--- config.mk ---
export PLATFORM = ihp-sg13g2
export DESIGN_NAME = step_sequencer_flat
export DESIGN_NICKNAME = d
export VERILOG_FILES = /design/src/rtl/step_sequencer_if.sv /design/src/rtl/step_sequencer.sv /design/src/flat_wrapper.sv
export SDC_FILE = /design/constraint.sdc
export NUM_CORES = 1
export LEC_CHECK = 0
export BUFFER_PORTS_ARGS = -buffer_cell sg13g2_buf_2
export CORE_MARGIN = 22
export CORE_UTILIZATION = 49
export CTS_CLUSTER_DIAMETER = 50
export DETAILED_ROUTE_END_ITERATION = 16
export PLACE_DENSITY_LB_ADDON = 0.1
export SETUP_SLACK_MARGIN = 0.5
export SLEW_MARGIN = 20
export SYNTH_ARGS = -nofsm -noshare
export SYNTH_HDL_FRONTEND = slang
export SYNTH_SLANG_ARGS = --single-unit
--- constraint.sdc ---
create_clock -name clk -period 1.3 [get_ports clk]
set_clock_uncertainty 0.15 [all_clocks]
set_input_delay 0.065 -clock clk [delete_from_list [all_inputs] [get_ports clk]]
set_output_delay 0.065 -clock clk [all_outputs]
set_load 0.1 [all_outputs]
--- src/rtl/step_sequencer_if.sv ---
// -----------------------------------------------------------------------------
// step_sequencer_if
// Bundles the instruction-sequencer control bus: decoded-instruction and
// memory handshake inputs toward the sequencer, and the control strobes and
// status it produces.
//
// Parameters:
//   D              width of branch_target / target
// Signals (direction as seen by the sequencer, modport slave):
//   start          in   begin execution (used in IDLE only)
//   is_mem         in   decoded instruction needs data memory
//   is_branch      in   decoded instruction is a branch
//   branch_cond    in   ALU branch condition
//   is_halt        in   decoded halt instruction
//   branch_target  in   absolute branch destination [D-1:0]
//   mem_ack        in   data memory completion
//   ir_load        out  instruction-register load strobe
//   mem_req        out  data memory request (level)
//   reg_we         out  register-file write strobe
//   pc_step        out  one-cycle PC update strobe
//   branch_flag    out  with pc_step: load target instead of incrementing
//   target         out  registered jump destination [D-1:0]
//   state          out  current state encoding [2:0]
//   done           out  high in HALT
//   err            out  sticky memory-timeout flag
//   instr_count    out  retired-instruction counter [15:0]
// -----------------------------------------------------------------------------
interface step_sequencer_if #(
  parameter int D = 12
);
  logic         start;
  logic         is_mem;
  logic         is_branch;
  logic         branch_cond;
  logic         is_halt;
  logic [D-1:0] branch_target;
  logic         mem_ack;

  logic         ir_load;
  logic         mem_req;
  logic         reg_we;
  logic         pc_step;
  logic         branch_flag;
  logic [D-1:0] target;
  logic [2:0]   state;
  logic         done;
  logic         err;
  logic [15:0]  instr_count;

  // Side that drives decode/handshake inputs and consumes the strobes.
  modport master (
    output start, is_mem, is_branch, branch_cond, is_halt, branch_target, mem_ack,
    input  ir_load, mem_req, reg_we, pc_step, branch_flag, target, state,
           done, err, instr_count
  );

  // The sequencer itself.
  modport slave (
    input  start, is_mem, is_branch, branch_cond, is_halt, branch_target, mem_ack,
    output ir_load, mem_req, reg_we, pc_step, branch_flag, target, state,
           done, err, instr_count
  );
endinterface

--- src/rtl/step_sequencer.sv ---
// -----------------------------------------------------------------------------
// step_sequencer
// Multi-cycle instruction sequencer: IDLE -> FETCH -> DECODE -> EXEC ->
// [MEM] -> WB -> FETCH ..., with HALT as a terminal state left only by reset.
// Memory accesses wait for mem_ack up to MEM_TO cycles, after which the
// sticky err flag is set and the instruction retires anyway.
//
// Parameters:
//   D       program-counter / branch-target width
//   MEM_TO  maximum MEM cycles before timeout (1..255)
// Ports:
//   clk     clock, all state changes on the rising edge
//   reset   synchronous, active-high reset
//   bus     step_sequencer_if.slave (decode inputs, memory handshake,
//           control strobes and status)
// -----------------------------------------------------------------------------
module step_sequencer #(
  parameter int D      = 12,
  parameter int MEM_TO = 15
) (
  input  logic            clk,
  input  logic            reset,
  step_sequencer_if.slave bus
);

  typedef enum logic [2:0] {
    S_IDLE    = 3'd0,
    S_FETCH   = 3'd1,
    S_DECODE  = 3'd2,
    S_EXEC    = 3'd3,
    S_MEM     = 3'd4,
    S_WB      = 3'd5,
    S_HALT    = 3'd6,
    S_ILLEGAL = 3'd7
  } state_t;

  localparam logic [7:0]  MEM_TO_C  = 8'(MEM_TO);
  localparam logic [15:0] COUNT_MAX = 16'hFFFF;

  state_t       state_q, state_d;
  logic         mem_flag_q, mem_flag_d;   // DECODE saw a memory instruction
  logic         br_flag_q, br_flag_d;     // DECODE saw a branch
  logic         taken_q, taken_d;         // EXEC resolved the branch as taken
  logic         err_q, err_d;
  logic [D-1:0] target_q, target_d;
  logic [7:0]   mem_cnt_q, mem_cnt_d;     // MEM cycles already spent
  logic [15:0]  instr_count_q, instr_count_d;
  logic [7:0]   mem_cnt_inc;

  assign mem_cnt_inc = mem_cnt_q + 8'd1;

  always_ff @(posedge clk) begin
    if (reset) begin
      state_q       <= S_IDLE;
      mem_flag_q    <= 1'b0;
      br_flag_q     <= 1'b0;
      taken_q       <= 1'b0;
      err_q         <= 1'b0;
      target_q      <= '0;
      mem_cnt_q     <= '0;
      instr_count_q <= '0;
    end else begin
      state_q       <= state_d;
      mem_flag_q    <= mem_flag_d;
      br_flag_q     <= br_flag_d;
      taken_q       <= taken_d;
      err_q         <= err_d;
      target_q      <= target_d;
      mem_cnt_q     <= mem_cnt_d;
      instr_count_q <= instr_count_d;
    end
  end

  always_comb begin
    state_d       = state_q;
    mem_flag_d    = mem_flag_q;
    br_flag_d     = br_flag_q;
    taken_d       = taken_q;
    err_d         = err_q;
    target_d      = target_q;
    mem_cnt_d     = mem_cnt_q;
    instr_count_d = instr_count_q;

    case (state_q)
      S_IDLE: begin
        if (bus.start) state_d = S_FETCH;
      end

      S_FETCH: begin
        state_d = S_DECODE;
      end

      S_DECODE: begin
        mem_flag_d = bus.is_mem;
        br_flag_d  = bus.is_branch;
        if (bus.is_halt) state_d = S_HALT;
        else             state_d = S_EXEC;
      end

      S_EXEC: begin
        // Clearing here means the counter starts at zero on MEM entry.
        mem_cnt_d = '0;
        taken_d   = br_flag_q & bus.branch_cond;
        if (br_flag_q && bus.branch_cond) target_d = bus.branch_target;
        state_d = mem_flag_q ? S_MEM : S_WB;
      end

      S_MEM: begin
        mem_cnt_d = mem_cnt_inc;
        // An ack on the limit cycle wins over the timeout.
        if (bus.mem_ack) begin
          state_d = S_WB;
        end else if (mem_cnt_inc == MEM_TO_C) begin
          err_d   = 1'b1;
          state_d = S_WB;
        end
      end

      S_WB: begin
        if (instr_count_q != COUNT_MAX) instr_count_d = instr_count_q + 16'd1;
        state_d = S_FETCH;
      end

      S_HALT: begin
        state_d = S_HALT;
      end

      default: begin
        // Unreachable encoding: recover to IDLE.
        state_d = S_IDLE;
      end
    endcase
  end

  // Strobes are decoded from the registered state only, so each lasts one
  // cycle per visit to its state.
  assign bus.ir_load     = (state_q == S_FETCH);
  assign bus.mem_req     = (state_q == S_MEM);
  assign bus.reg_we      = (state_q == S_WB) & ~taken_q;
  assign bus.pc_step     = (state_q == S_WB);
  assign bus.branch_flag = (state_q == S_WB) & taken_q;
  assign bus.done        = (state_q == S_HALT);
  assign bus.target      = target_q;
  assign bus.state       = state_q;
  assign bus.err         = err_q;
  assign bus.instr_count = instr_count_q;

endmodule

--- src/flat_wrapper.sv ---
// flat-port wrapper written by rule: the top's interface ports become plain ports
module step_sequencer_flat 
#(
  parameter int D      = 12,
  parameter int MEM_TO = 15
)
  (clk, reset, bus_start, bus_is_mem, bus_is_branch, bus_branch_cond, bus_is_halt, bus_branch_target, bus_mem_ack, bus_ir_load, bus_mem_req, bus_reg_we, bus_pc_step, bus_branch_flag, bus_target, bus_state, bus_done, bus_err, bus_instr_count);
  step_sequencer_if #(.D(D)) bus_i ();
  input  logic clk;
  input  logic reset;
  input wire logic [$bits(bus_i.start)-1:0] bus_start;
  input wire logic [$bits(bus_i.is_mem)-1:0] bus_is_mem;
  input wire logic [$bits(bus_i.is_branch)-1:0] bus_is_branch;
  input wire logic [$bits(bus_i.branch_cond)-1:0] bus_branch_cond;
  input wire logic [$bits(bus_i.is_halt)-1:0] bus_is_halt;
  input wire logic [$bits(bus_i.branch_target)-1:0] bus_branch_target;
  input wire logic [$bits(bus_i.mem_ack)-1:0] bus_mem_ack;
  output wire logic [$bits(bus_i.ir_load)-1:0] bus_ir_load;
  output wire logic [$bits(bus_i.mem_req)-1:0] bus_mem_req;
  output wire logic [$bits(bus_i.reg_we)-1:0] bus_reg_we;
  output wire logic [$bits(bus_i.pc_step)-1:0] bus_pc_step;
  output wire logic [$bits(bus_i.branch_flag)-1:0] bus_branch_flag;
  output wire logic [$bits(bus_i.target)-1:0] bus_target;
  output wire logic [$bits(bus_i.state)-1:0] bus_state;
  output wire logic [$bits(bus_i.done)-1:0] bus_done;
  output wire logic [$bits(bus_i.err)-1:0] bus_err;
  output wire logic [$bits(bus_i.instr_count)-1:0] bus_instr_count;
  assign bus_i.start = bus_start;
  assign bus_i.is_mem = bus_is_mem;
  assign bus_i.is_branch = bus_is_branch;
  assign bus_i.branch_cond = bus_branch_cond;
  assign bus_i.is_halt = bus_is_halt;
  assign bus_i.branch_target = bus_branch_target;
  assign bus_i.mem_ack = bus_mem_ack;
  assign bus_ir_load = bus_i.ir_load;
  assign bus_mem_req = bus_i.mem_req;
  assign bus_reg_we = bus_i.reg_we;
  assign bus_pc_step = bus_i.pc_step;
  assign bus_branch_flag = bus_i.branch_flag;
  assign bus_target = bus_i.target;
  assign bus_state = bus_i.state;
  assign bus_done = bus_i.done;
  assign bus_err = bus_i.err;
  assign bus_instr_count = bus_i.instr_count;
  step_sequencer #(.D(D), .MEM_TO(MEM_TO)) u_core (.clk(clk), .reset(reset), .bus(bus_i));
endmodule
==> results of run 1 <==
through the flow:
stage | setup slack (ns) | TNS [ns] | util (%) | hold slack (ns) | instances
floorplan | -0.0881 | -0.302 | - | 0.0182 | 305
global placement | 0.0832 | 0 | 62.6 | 0.0854 | 376
detailed placement | 0.0606 | 0 | 62.6 | 0.0892 | 376
CTS | 0.0868 | 0 | 85.7 | -0.0370 | 453
logic make-up after synthesis:
| group | share of synthesized area, % |
|---|---|
| simple gates | 28.8 |
| xor+xnor | 0.701 |
| compound gates | 12.3 |
| buf+inv | 4.56 |
| mux | 2.63 |
| other cells | 0.175 |
| flops | 50.9 |
repair_timing:
| item | in CTS |
|---|---|
| setup endpoints to repair | 81 |
| hold buffers | 18 |
| pin swaps | 53 |
| hold endpoints to repair | 19 |
| setup buffers | 43 |
| resized for setup | 167 |
==> results.txt, run 1 <==
status: aborted with a tool error
Last stage: global routing (5_1_grt)
Stop Error: [ERROR DPL-0033] detailed placement checks failed during check placement.
Synth cell types: 32
Crit. endpoint post-GRT repair: bus_reg_we
TritonCTS buffer count: 9
Yosys warnings: 1
dpl hpwl: 6550 um
Max Buffers Root-to-Sink: 2
Worst EP kind: primary output
flops & latches, synth: 43
Row Count: 24
Synth Instances: 263
Die Y: 136 um
PortBufs: 57
initial antenna violation count: 0
die extent in x: 136 um
syn avg cell area: 15.7 um^2
Cell Area, Placed: 5210 um^2
post-synthesis sequential area ratio: 50.9%
num ports: 58
Yosys top cell by area: dfrbpq_1
largest cells by area after synthesis: dfrbpq_1, a21oi_1, nand2_1
largest net degree at the start of global routing: 9
synthesized cell area: 4140 um^2
CTS Root Cell: buf_4
synth cell count leaders: nand2_1, dfrbpq_1, a21oi_1
most numerous cell in the Yosys netlist: nand2_1
Sink Count: 43
initial core utilization: 49.8%
H-tree levels: 3
final RePlAce weighted congestion: 0.508
Synth top area share: 50.9%
Synth Flop Type: dfrbpq_1
==> run 2: changes to the inputs <==
--- a/config.mk
+++ b/config.mk
@@ -7,11 +7,9 @@
 export LEC_CHECK = 0
 export BUFFER_PORTS_ARGS = -buffer_cell sg13g2_buf_2
 export CORE_MARGIN = 22
-export CORE_UTILIZATION = 49
-export CTS_CLUSTER_DIAMETER = 50
+export CORE_UTILIZATION = 40
 export DETAILED_ROUTE_END_ITERATION = 16
-export PLACE_DENSITY_LB_ADDON = 0.1
-export SETUP_SLACK_MARGIN = 0.5
+export PLACE_DENSITY_LB_ADDON = 0.15
 export SLEW_MARGIN = 20
 export SYNTH_ARGS = -nofsm -noshare
 export SYNTH_HDL_FRONTEND = slang
==> constraint.sdc (replaced) <==
create_clock -name clk -period 1.7 [get_ports clk]
set_clock_uncertainty 0.15 [all_clocks]
set_input_delay 0.085 -clock clk [delete_from_list [all_inputs] [get_ports clk]]
set_output_delay 0.085 -clock clk [all_outputs]
set_load 0.1 [all_outputs]
==> results.txt, run 2 <==
Pwr Total: 2.17 mW
Static Leak: 306 nW
largest cells by area after synthesis: dfrbpq_1, a21oi_1, nand2_1
Max Fclk: 628 MHz
Net Sw Frac: 21.6%
Tmin final: 1.59 ns
DP Worst Slack: 0.353 ns (+0.293 ns)
worst hold endpoint: u_core.bus.target[11]$_SDFFE_PP0P_
DR pass1 iterations: 4
Critical Path AT: 1.56 ns
Slew Limit Fails: 0
Max Buffers Root-to-Sink: 2 (unchanged)
post-synthesis sequential area ratio: 50.9% (unchanged)
Worst path max stage delay: 0.40 ns
syn avg cell area: 15.7 um^2 (unchanged)
CP endpoint kind: flop
initial antenna violation count: 0
Layout area overhead: 30.9%
n_diodes: 0
Sink Count: 43 (unchanged)
final RePlAce weighted congestion: 0.541 (+6.4%)
CP required: 1.66 ns
switching power total: 0.469 mW
synthesized cell area: 4140 um^2 (unchanged)
TritonCTS buffer count: 9 (unchanged)
CP top delay family: buffers and inverters
P_int: 1.70 mW
most numerous cell in the Yosys netlist: nand2_1
Die Area: 21200 um^2
RSZ-0062 raised after global routing: no
vias in the first global route: 2186
Skew-Pair Late Insertion Delay: 0.23 ns
share of post-route cells with drive strength above 1: 18.4%
Setup crit start kind: flop
nets: 414
worst-margin pin slew: 0.279 ns
Vias/cell: 5.37
DRT antenna net count: 0
Combinational Power Share: 14.5%
CTS-repair resized insts: 0 (-100%)
final core utilization: 54.4%
initial core utilization: 41.6% (-8.2 points)
Initial DRC Count: 112
leading cell type in the layout, fill and taps excluded: buf_2
slowest CP cell: dlygate4sd3_1
first-pass GRT wire length: 13700 um
max reg flops: 16
Synth Instances: 263 (unchanged)
max_slew headroom: 88.9%
Post-Route Setup TNS: 0 ns
HP Start: bus_branch_cond
reg2reg path depth: 6
WL/cell: 21.6 um
status: complete, no violations
Buf+Inv Stages, Crit Path: 3
Power Dens Cells: 401 nW/um^2
Row Count: 26 (+8.3%)
detailed-route via count: 2132
Final Hold Fails: 0
core area: 9950 um^2
Synth top area share: 50.9% (unchanged)
Metal2 GRT Util: 14.5%
dpl hpwl: 6550 um (about the same)
CTS tree: done
H-tree levels: 3 (unchanged)
R2R setup slack: 0.11 ns
Placed Cells incl. Taps: 365 (-2.9%)
Hold Crit Class: in -> reg
Reg-to-Reg Start: u_core.bus.state[0]$_SDFFE_PP0P_
GRT overflow: 0
die extent in x: 146 um (+7.2%)
post-route cell area: 5420 um^2
crit path cell chain: buf_1, inv_1, nand2_1, nor2_1, a221oi_1, dlygate4sd3_1
Final Cycle Share: 93.7%
Die Y: 146 um (+7.2%)
Clock power frac: 20.1%
synth cell count leaders: nand2_1, dfrbpq_1, a21oi_1
worst-path fanout max: 7
Hold WS: 0.0399 ns
largest net degree at the start of global routing: 9
Worst-path clk slew: 0.05 ns
num ports: 58 (unchanged)
peak supply drop: 0.00460 V
final worst slack: 0.108 ns
max-fanout violation count: 0
postcts setup bufs: 0 (-100%)
Reg power frac: 65.4%
PortBufs: 57 (unchanged)
flops & latches, synth: 43 (unchanged)
total track usage: 5.69%
WHS Path Cells: 5
R2R Path End: u_core.bus.state[0]$_SDFFE_PP0P_
highest-count cells in the layout ignoring fill and taps: buf_2, nand2_1, dfrbpq_1, tiehi, a21oi_1
Setup CP Type: reg -> reg
Synth Flop Type: dfrbpq_1
Yosys warnings: 1 (unchanged)
global routing usage on Metal3: 8.90%
GRT busiest layer: Metal2
GR Util Metal4: 0%
Cell Area, Placed: 4960 um^2 (-4.7%)
tapcell count: 0
CTS Root Cell: buf_4
Total Wirelength: 8590 um
final setup violation count: 0
Max Cap Violations: 0
DRC violations left: 0
fin cells: 397
Yosys top cell by area: dfrbpq_1
Synth cell types: 32 (unchanged)
## run 2: how the worst max path moves through the flow
stage	from	endpoint	slack, ns	depth (start not counted)
finish	u_core.bus.state[0]$_SDFFE_PP0P_	u_core.bus.state[0]$_SDFFE_PP0P_	0.11	6
global route	u_core.bus.state[0]$_SDFFE_PP0P_	u_core.bus.state[0]$_SDFFE_PP0P_	0.01	6
CTS	u_core.bus.state[0]$_SDFFE_PP0P_	u_core.bus.state[0]$_SDFFE_PP0P_	0.11	6
detailed placement	u_core.bus.state[2]$_SDFFE_PP0P_	u_core.bus.instr_count[14]$_SDFFE_PP0P_	0.35	5
global placement	u_core.bus.instr_count[4]$_SDFFE_PP0P_	u_core.bus.instr_count[10]$_SDFFE_PP0P_	0.37	4
floorplan	u_core.bus.state[2]$_SDFFE_PP0P_	bus_branch_flag	0.04	4
## run 2: layer usage
metal | vias to the layer above | wire length [um]
Metal1 | 1171 | -
Metal2 | 947 | 4790
Metal3 | 14 | 3740
Metal4 | 0 | 65
Metal5 | - | 0
## run 2: layout make-up
class | instances | area, um^2
Sequential cell | 43 | 2110
Inverter | 16 | 88.9
Multi-Input combinational cell | 192 | 1840
Clock buffer | 9 | 131
Fill cell | 569 | 4540
Tie cell | 43 | 312
Clock inverter | 5 | 27.2
Timing Repair Buffer | 89 | 913
## run 2: cell families after synthesis
family,share of synthesized area (%)
AOI/OAI and AO/OA,12.3
other,0.175
and+or+nand+nor,28.8
DFF,50.9
buffers and inverters,4.56
muxes,2.63
xor gates and xnor gates,0.701
## run 2: what timing repair did
item	CTS	global route
hold endpoints to repair	17	0
endpoints found under the setup margin	0	0
hold buffers	18	0
## run 2: power groups by stage
stage	sequential [mW]	combinational, mW	clock (mW)
2_1_floorplan	1.49	0.166	0
3_3_place_gp	1.43	0.284	0
3_5_place_dp	1.44	0.284	0
4_1_cts	1.42	0.316	0.459
5_1_grt	1.42	0.341	0.498
6_report	1.42	0.315	0.437
## run 2: tightest hold or removal path: cells and delay by family
| family | cells | cell delay, ns |
|---|---|---|
| simple gates | 3 | 0.19 |
| buf+inv | 1 | 0.06 |
| compound gates | 1 | 0.05 |
Power figures use the tool's default switching activity.
==> run 3: changes to the inputs <==
==> constraint.sdc (replaced) <==
create_clock -name clk -period 2 [get_ports clk]
set_clock_uncertainty 0.15 [all_clocks]
set_input_delay 0.1 -clock clk [delete_from_list [all_inputs] [get_ports clk]]
set_output_delay 0.1 -clock clk [all_outputs]
set_load 0.1 [all_outputs]
==> results.txt, run 3 (synthesized netlist as in run 2, its figures left out) <==
WL Metal4: 70 um (+7.7%)
crit path cell chain: nor2b_1, nand2_1, inv_1, buf_2
Sink Count: 43 (unchanged)
tapcell count: 0 (unchanged)
postcts setup bufs: 0 (unchanged)
Worst path max stage delay: 0.26 ns (-0.14 ns)
Hold Crit Class: in -> reg
Max Buffers Root-to-Sink: 2 (unchanged)
Worst-path clk slew: 0.05 ns (about the same)
worst-margin pin slew: 0.290 ns (+0.0110 ns)
Cell Area, Placed: 4940 um^2 (-0.51%)
Initial DRC Count: 78 (-30%)
GRT overflow: 0 (unchanged)
DP Worst Slack: 0.551 ns (+0.198 ns)
initial antenna violation count: 0 (unchanged)
final RePlAce weighted congestion: 0.536 (-0.94%)
DRT antenna net count: 0 (unchanged)
n_diodes: 0 (unchanged)
highest metal used: Metal4
CTS Root Cell: buf_4
Setup crit start kind: flop
Metal2 wire length: 4670 um (-2.5%)
leading cell type in the layout, fill and taps excluded: buf_2
Layout area overhead: 29.9%
Die Y: 146 um (unchanged)
dpl hpwl: 6590 um (+0.58%)
num ports: 58 (unchanged)
TritonCTS buffer count: 9 (unchanged)
initial core utilization: 41.6% (unchanged)
Total Wirelength: 8610 um (+0.24%)
Critical Path AT: 1.34 ns (-0.22 ns)
Worst Setup SP: u_core.bus.state[2]$_SDFFE_PP0P_
Tmin final: 1.59 ns
highest-count cells in the layout ignoring fill and taps: buf_2, nand2_1, dfrbpq_1, tiehi, a21oi_1
nets: 410 (-0.97%)
largest net degree at the start of global routing: 9 (unchanged)
Reg-to-Reg Start: u_core.bus.state[2]$_SDFFE_PP0P_
WL/cell: 21.9 um (+1.3%)
Setup CP Type: reg -> out
Vias/cell: 5.38 (+0.16%)
status: complete, no violations
Final Hold Fails: 0 (unchanged)
DR pass1 iterations: 4 (unchanged)
R2R Path End: u_core.bus.instr_count[10]$_SDFFE_PP0P_
final core utilization: 54.0% (-0.42 points)
Slew Limit Fails: 0 (unchanged)
DRC violations left: 0 (unchanged)
Row Count: 26 (unchanged)
fin cells: 393 (-1.0%)
CTS tree: done
Max Cap Violations: 0 (unchanged)
Die Area: 21200 um^2 (unchanged)
Pwr Total: 1.84 mW (-15%)
CP Capture Point: bus_mem_req
worst-path fanout max: 7 (unchanged)
vias in the first global route: 2116 (-3.2%)
final setup violation count: 0 (unchanged)
Post-Route Setup TNS: 0 ns (unchanged)
PortBufs: 57 (unchanged)
die extent in x: 146 um (unchanged)
Metal3 Wirelength: 3870 um (+3.5%)
detailed-route via count: 2114 (-0.84%)
core area: 9950 um^2 (unchanged)
slowest CP cell: nor2b_1
post-route cell area: 5370 um^2 (-0.77%)
R2R setup slack: 0.54 ns (+0.43 ns)
CP required: 1.75 ns (+0.09 ns)
max_slew headroom: 88.4% (-0.44 points)
Skew-Pair Late Insertion Delay: 0.23 ns (about the same)
Static Leak: 304 nW (-0.68%)
Power Dens Cells: 342 nW/um^2 (-15%)
total track usage: 5.74% (+0.047 points)
max-fanout violation count: 0 (unchanged)
H-tree levels: 3 (unchanged)
final worst slack: 0.409 ns (+0.302 ns)
share of post-route cells with drive strength above 1: 18.1% (-0.32 points)
Placed Cells incl. Taps: 362 (-0.82%)
Final Cycle Share: 79.5%
max reg flops: 16 (unchanged)
reg2reg path depth: 4 (-2)
CTS-repair resized insts: 0 (unchanged)
Max Fclk: 629 MHz
first-pass GRT wire length: 13500 um (-1.4%)
CP endpoint kind: primary output
peak supply drop: 0.00554 V (+20%)
Hold WS: 0.0395 ns (-0.000389 ns)
RSZ-0062 raised after global routing: no
number of hold buffers added after cts: 17 (-1)
[run 3: layout make-up]
cell class	count	area, um^2
fillers	591	4580
inverters	16	87.1
multi-input cells	192	1840
repair buffers	85	875
clock buffers	9	131
tie cells	43	312
clock inverters	5	27.2
flip-flops and latches	43	2110
[run 3: worst min path at each step]
stage	from	to	slack, ns	cells after the start
after floorplan	bus_is_branch	u_core.br_flag_q$_SDFFE_PP0P_	0.06	2
after global placement	bus_branch_target[10]	u_core.bus.target[10]$_SDFFE_PP0P_	0.12	3
after detailed placement	bus_branch_target[0]	u_core.bus.target[0]$_SDFFE_PP0P_	0.13	3
after CTS	bus_branch_cond	u_core.bus.target[1]$_SDFFE_PP0P_	0.03	5
after global routing	bus_start	u_core.bus.state[0]$_SDFFE_PP0P_	0.04	5
final	bus_branch_cond	u_core.bus.target[1]$_SDFFE_PP0P_	0.04	5
[run 3: routing by layer]
| layer | track usage (%) | vias up |
|---|---|---|
| Metal1 | - | 1163 |
| Metal4 | 0 | 0 |
| Metal3 | 8.85 | 16 |
| Metal5 | 0 | - |
| Metal2 | 14.8 | 935 |
[run 3: where the power goes]
group | switching, mW | total, mW | internal (mW)
registers | 0.0160 | 1.21 | 1.19
clock network | 0.200 | 0.374 | 0.173
logic | 0.183 | 0.259 | 0.0758
total | 0.399 | 1.84 | 1.44
[run 3: critical path: cells and delay by family (launching register included)]
kind | cells | cell delay, ns
simple gates | 2 | 0.46
buf+inv | 2 | 0.41
flops | 1 | 0.25
==> run 4: changes to the inputs <==
==> constraint.sdc (replaced) <==
create_clock -name clk -period 1.4 [get_ports clk]
set_clock_uncertainty 0.15 [all_clocks]
set_input_delay 0.07 -clock clk [delete_from_list [all_inputs] [get_ports clk]]
set_output_delay 0.07 -clock clk [all_outputs]
set_load 0.1 [all_outputs]
==> results.txt, run 4 (synthesized netlist as in run 2, its figures left out) <==
detailed-route via count: 2183 (+3.3%)
largest net degree at the start of global routing: 9 (unchanged)
Hold Crit Class: in -> reg
worst-path fanout max: 6 (-1)
Power Dens Cells: 482 nW/um^2 (+41%)
Die Y: 146 um (unchanged)
Pwr Total: 2.68 mW (+46%)
WHS Path Cells: 5 (unchanged)
max reg flops: 16 (unchanged)
WL Metal4: 136 um (+94%)
crit path cell chain: nand3_1, or4_1, nor3_1, mux2_1
n_diodes: 0 (unchanged)
initial core utilization: 41.6% (unchanged)
R2R setup slack: 0.12 ns (-0.42 ns)
dpl hpwl: 6700 um (+1.7%)
global routing usage on Metal3: 9.10% (+0.25 points)
Static Leak: 295 nW (-2.8%)
Initial DRC Count: 171 (+120%)
Slew Limit Fails: 0 (unchanged)
TritonCTS buffer count: 9 (unchanged)
Vias/cell: 5.38 (about the same)
die extent in x: 146 um (unchanged)
DRC violations left: 0 (unchanged)
Max Buffers Root-to-Sink: 2 (unchanged)
tapcell count: 0 (unchanged)
RSZ-0062 raised after global routing: no
final core utilization: 55.9% (+1.9 points)
Tmin final: 1.28 ns
HP Start: bus_start
R2R Path End: u_core.bus.instr_count[11]$_SDFFE_PP0P_
initial antenna violation count: 0 (unchanged)
leading cell type in the layout, fill and taps excluded: buf_2
total track usage: 5.97% (+0.23 points)
Worst path max stage delay: 0.31 ns (+0.05 ns)
Post-Route Setup TNS: 0 ns (unchanged)
Final Cycle Share: 91.5%
Layout area overhead: 34.5%
GRT overflow: 0 (unchanged)
Setup crit start kind: flop
Skew-Pair Late Insertion Delay: 0.24 ns (about the same)
Max Fclk: 781 MHz
H-tree levels: 3 (unchanged)
status: complete, no violations
WL/cell: 22.0 um (+0.30%)
worst-margin pin slew: 0.291 ns (+0.00101 ns)
Reg-to-Reg Start: u_core.bus.instr_count[4]$_SDFFE_PP0P_
max-fanout violation count: 0 (unchanged)
final setup violation count: 0 (unchanged)
CP required: 1.36 ns (-0.39 ns)
Metal2 GRT Util: 15.6% (+0.74 points)
worst hold endpoint: u_core.bus.state[0]$_SDFFE_PP0P_
Row Count: 26 (unchanged)
Total Wirelength: 8920 um (+3.6%)
GRT busiest layer: Metal2
Metal2 wire length: 5040 um (+8.0%)
peak supply drop: 0.00269 V (-51%)
PortBufs: 57 (unchanged)
Metal3 Wirelength: 3740 um (-3.2%)
Die Area: 21200 um^2 (unchanged)
Sink Count: 43 (unchanged)
highest-count cells in the layout ignoring fill and taps: buf_2, nand2_1, tiehi, a21oi_1, dfrbpq_1
core area: 9950 um^2 (unchanged)
CTS tree: done
nets: 421 (+2.7%)
num ports: 58 (unchanged)
Setup CP Type: reg -> reg
GR Util Metal4: 0% (unchanged)
final RePlAce weighted congestion: 0.531 (-0.80%)
Worst-path clk slew: 0.05 ns (about the same)
reg2reg path depth: 4 (unchanged)
max_slew headroom: 88.4% (about the same)
Final Hold Fails: 0 (unchanged)
DRT antenna net count: 0 (unchanged)
DR pass1 iterations: 4 (unchanged)
CP endpoint kind: flop
Critical Path AT: 1.24 ns (-0.10 ns)
Max Cap Violations: 0 (unchanged)
share of post-route cells with drive strength above 1: 23.2% (+5.1 points)
first-pass GRT wire length: 14300 um (+5.7%)
vias in the first global route: 2215 (+4.7%)
slowest CP cell: or4_1
CTS Root Cell: buf_4
-- run 4: cell types whose count changed in the layout (fill, tap and decap cells not counted), sizes merged --
| cell | change |
|---|---|
| buf | +13 |
-- run 4: metrics by stage --
step                      instances  setup slack (ns)  cell area, um^2  hold WS (ns)
after floorplan                 305           0.00421             4490        0.0258
after global placement          373             0.146             5110        0.0809
after detailed placement        373             0.129             5110        0.0760
after CTS                       406            0.0742             5560       0.00743
after global routing            406            0.0166             5560        0.0185
final                           406             0.119             5560        0.0209
-- run 4: layer usage --
layer | vias to the layer above | share of wire (%)
Metal4 | 0 | 1.5
Metal5 | - | 0
Metal2 | 978 | 57
Metal1 | 1182 | -
Metal3 | 23 | 42
-- run 4: worst max-delay path by stage --
stage,start,end,slack [ns],depth (start not counted)
final,u_core.bus.instr_count[4]$_SDFFE_PP0P_,u_core.bus.instr_count[11]$_SDFFE_PP0P_,0.12,4
after global routing,u_core.bus.state[0]$_SDFFE_PP0P_,u_core.bus.instr_count[14]$_SDFFE_PP0P_,0.02,5
after CTS,u_core.bus.state[1]$_SDFFE_PP0P_,bus_done,0.07,4
after detailed placement,u_core.bus.instr_count[4]$_SDFFE_PP0P_,u_core.bus.instr_count[11]$_SDFFE_PP0P_,0.13,4
after global placement,u_core.bus.instr_count[4]$_SDFFE_PP0P_,u_core.bus.instr_count[10]$_SDFFE_PP0P_,0.15,4
after floorplan,u_core.bus.instr_count[4]$_SDFFE_PP0P_,u_core.bus.instr_count[10]$_SDFFE_PP0P_,0.004,4
-- run 4: area by class of cell --
| type | count | area [um^2] |
|---|---|---|
| clock buffers | 11 | 145 |
| clock inverters | 5 | 27.2 |
| fillers | 587 | 4390 |
| inverters | 16 | 94.3 |
| multi-input cells | 192 | 1850 |
| flip-flops and latches | 43 | 2140 |
| tie cells | 43 | 312 |
| repair buffers | 96 | 1010 |
-- run 4: worst max-delay path, delay by kind of cell (launching register included) --
kind             cells  cell delay, ns
DFF                  1            0.22
muxes                1            0.19
and+or+nand+nor      3            0.61
-- run 4: power breakdown --
part | internal (mW) | switching (mW)
Combinational | 0.118 | 0.272
Clock | 0.263 | 0.299
Sequential | 1.70 | 0.0235
-- run 4: repair_timing --
| item | CTS | global route |
|---|---|---|
| setup buffers | 0 | 0 |
| endpoints found under the hold margin | 27 | 0 |
| setup endpoints to repair | 0 | 1 |
| hold buffers | 17 | 0 |
| gates resized for setup | 0 | 1 |
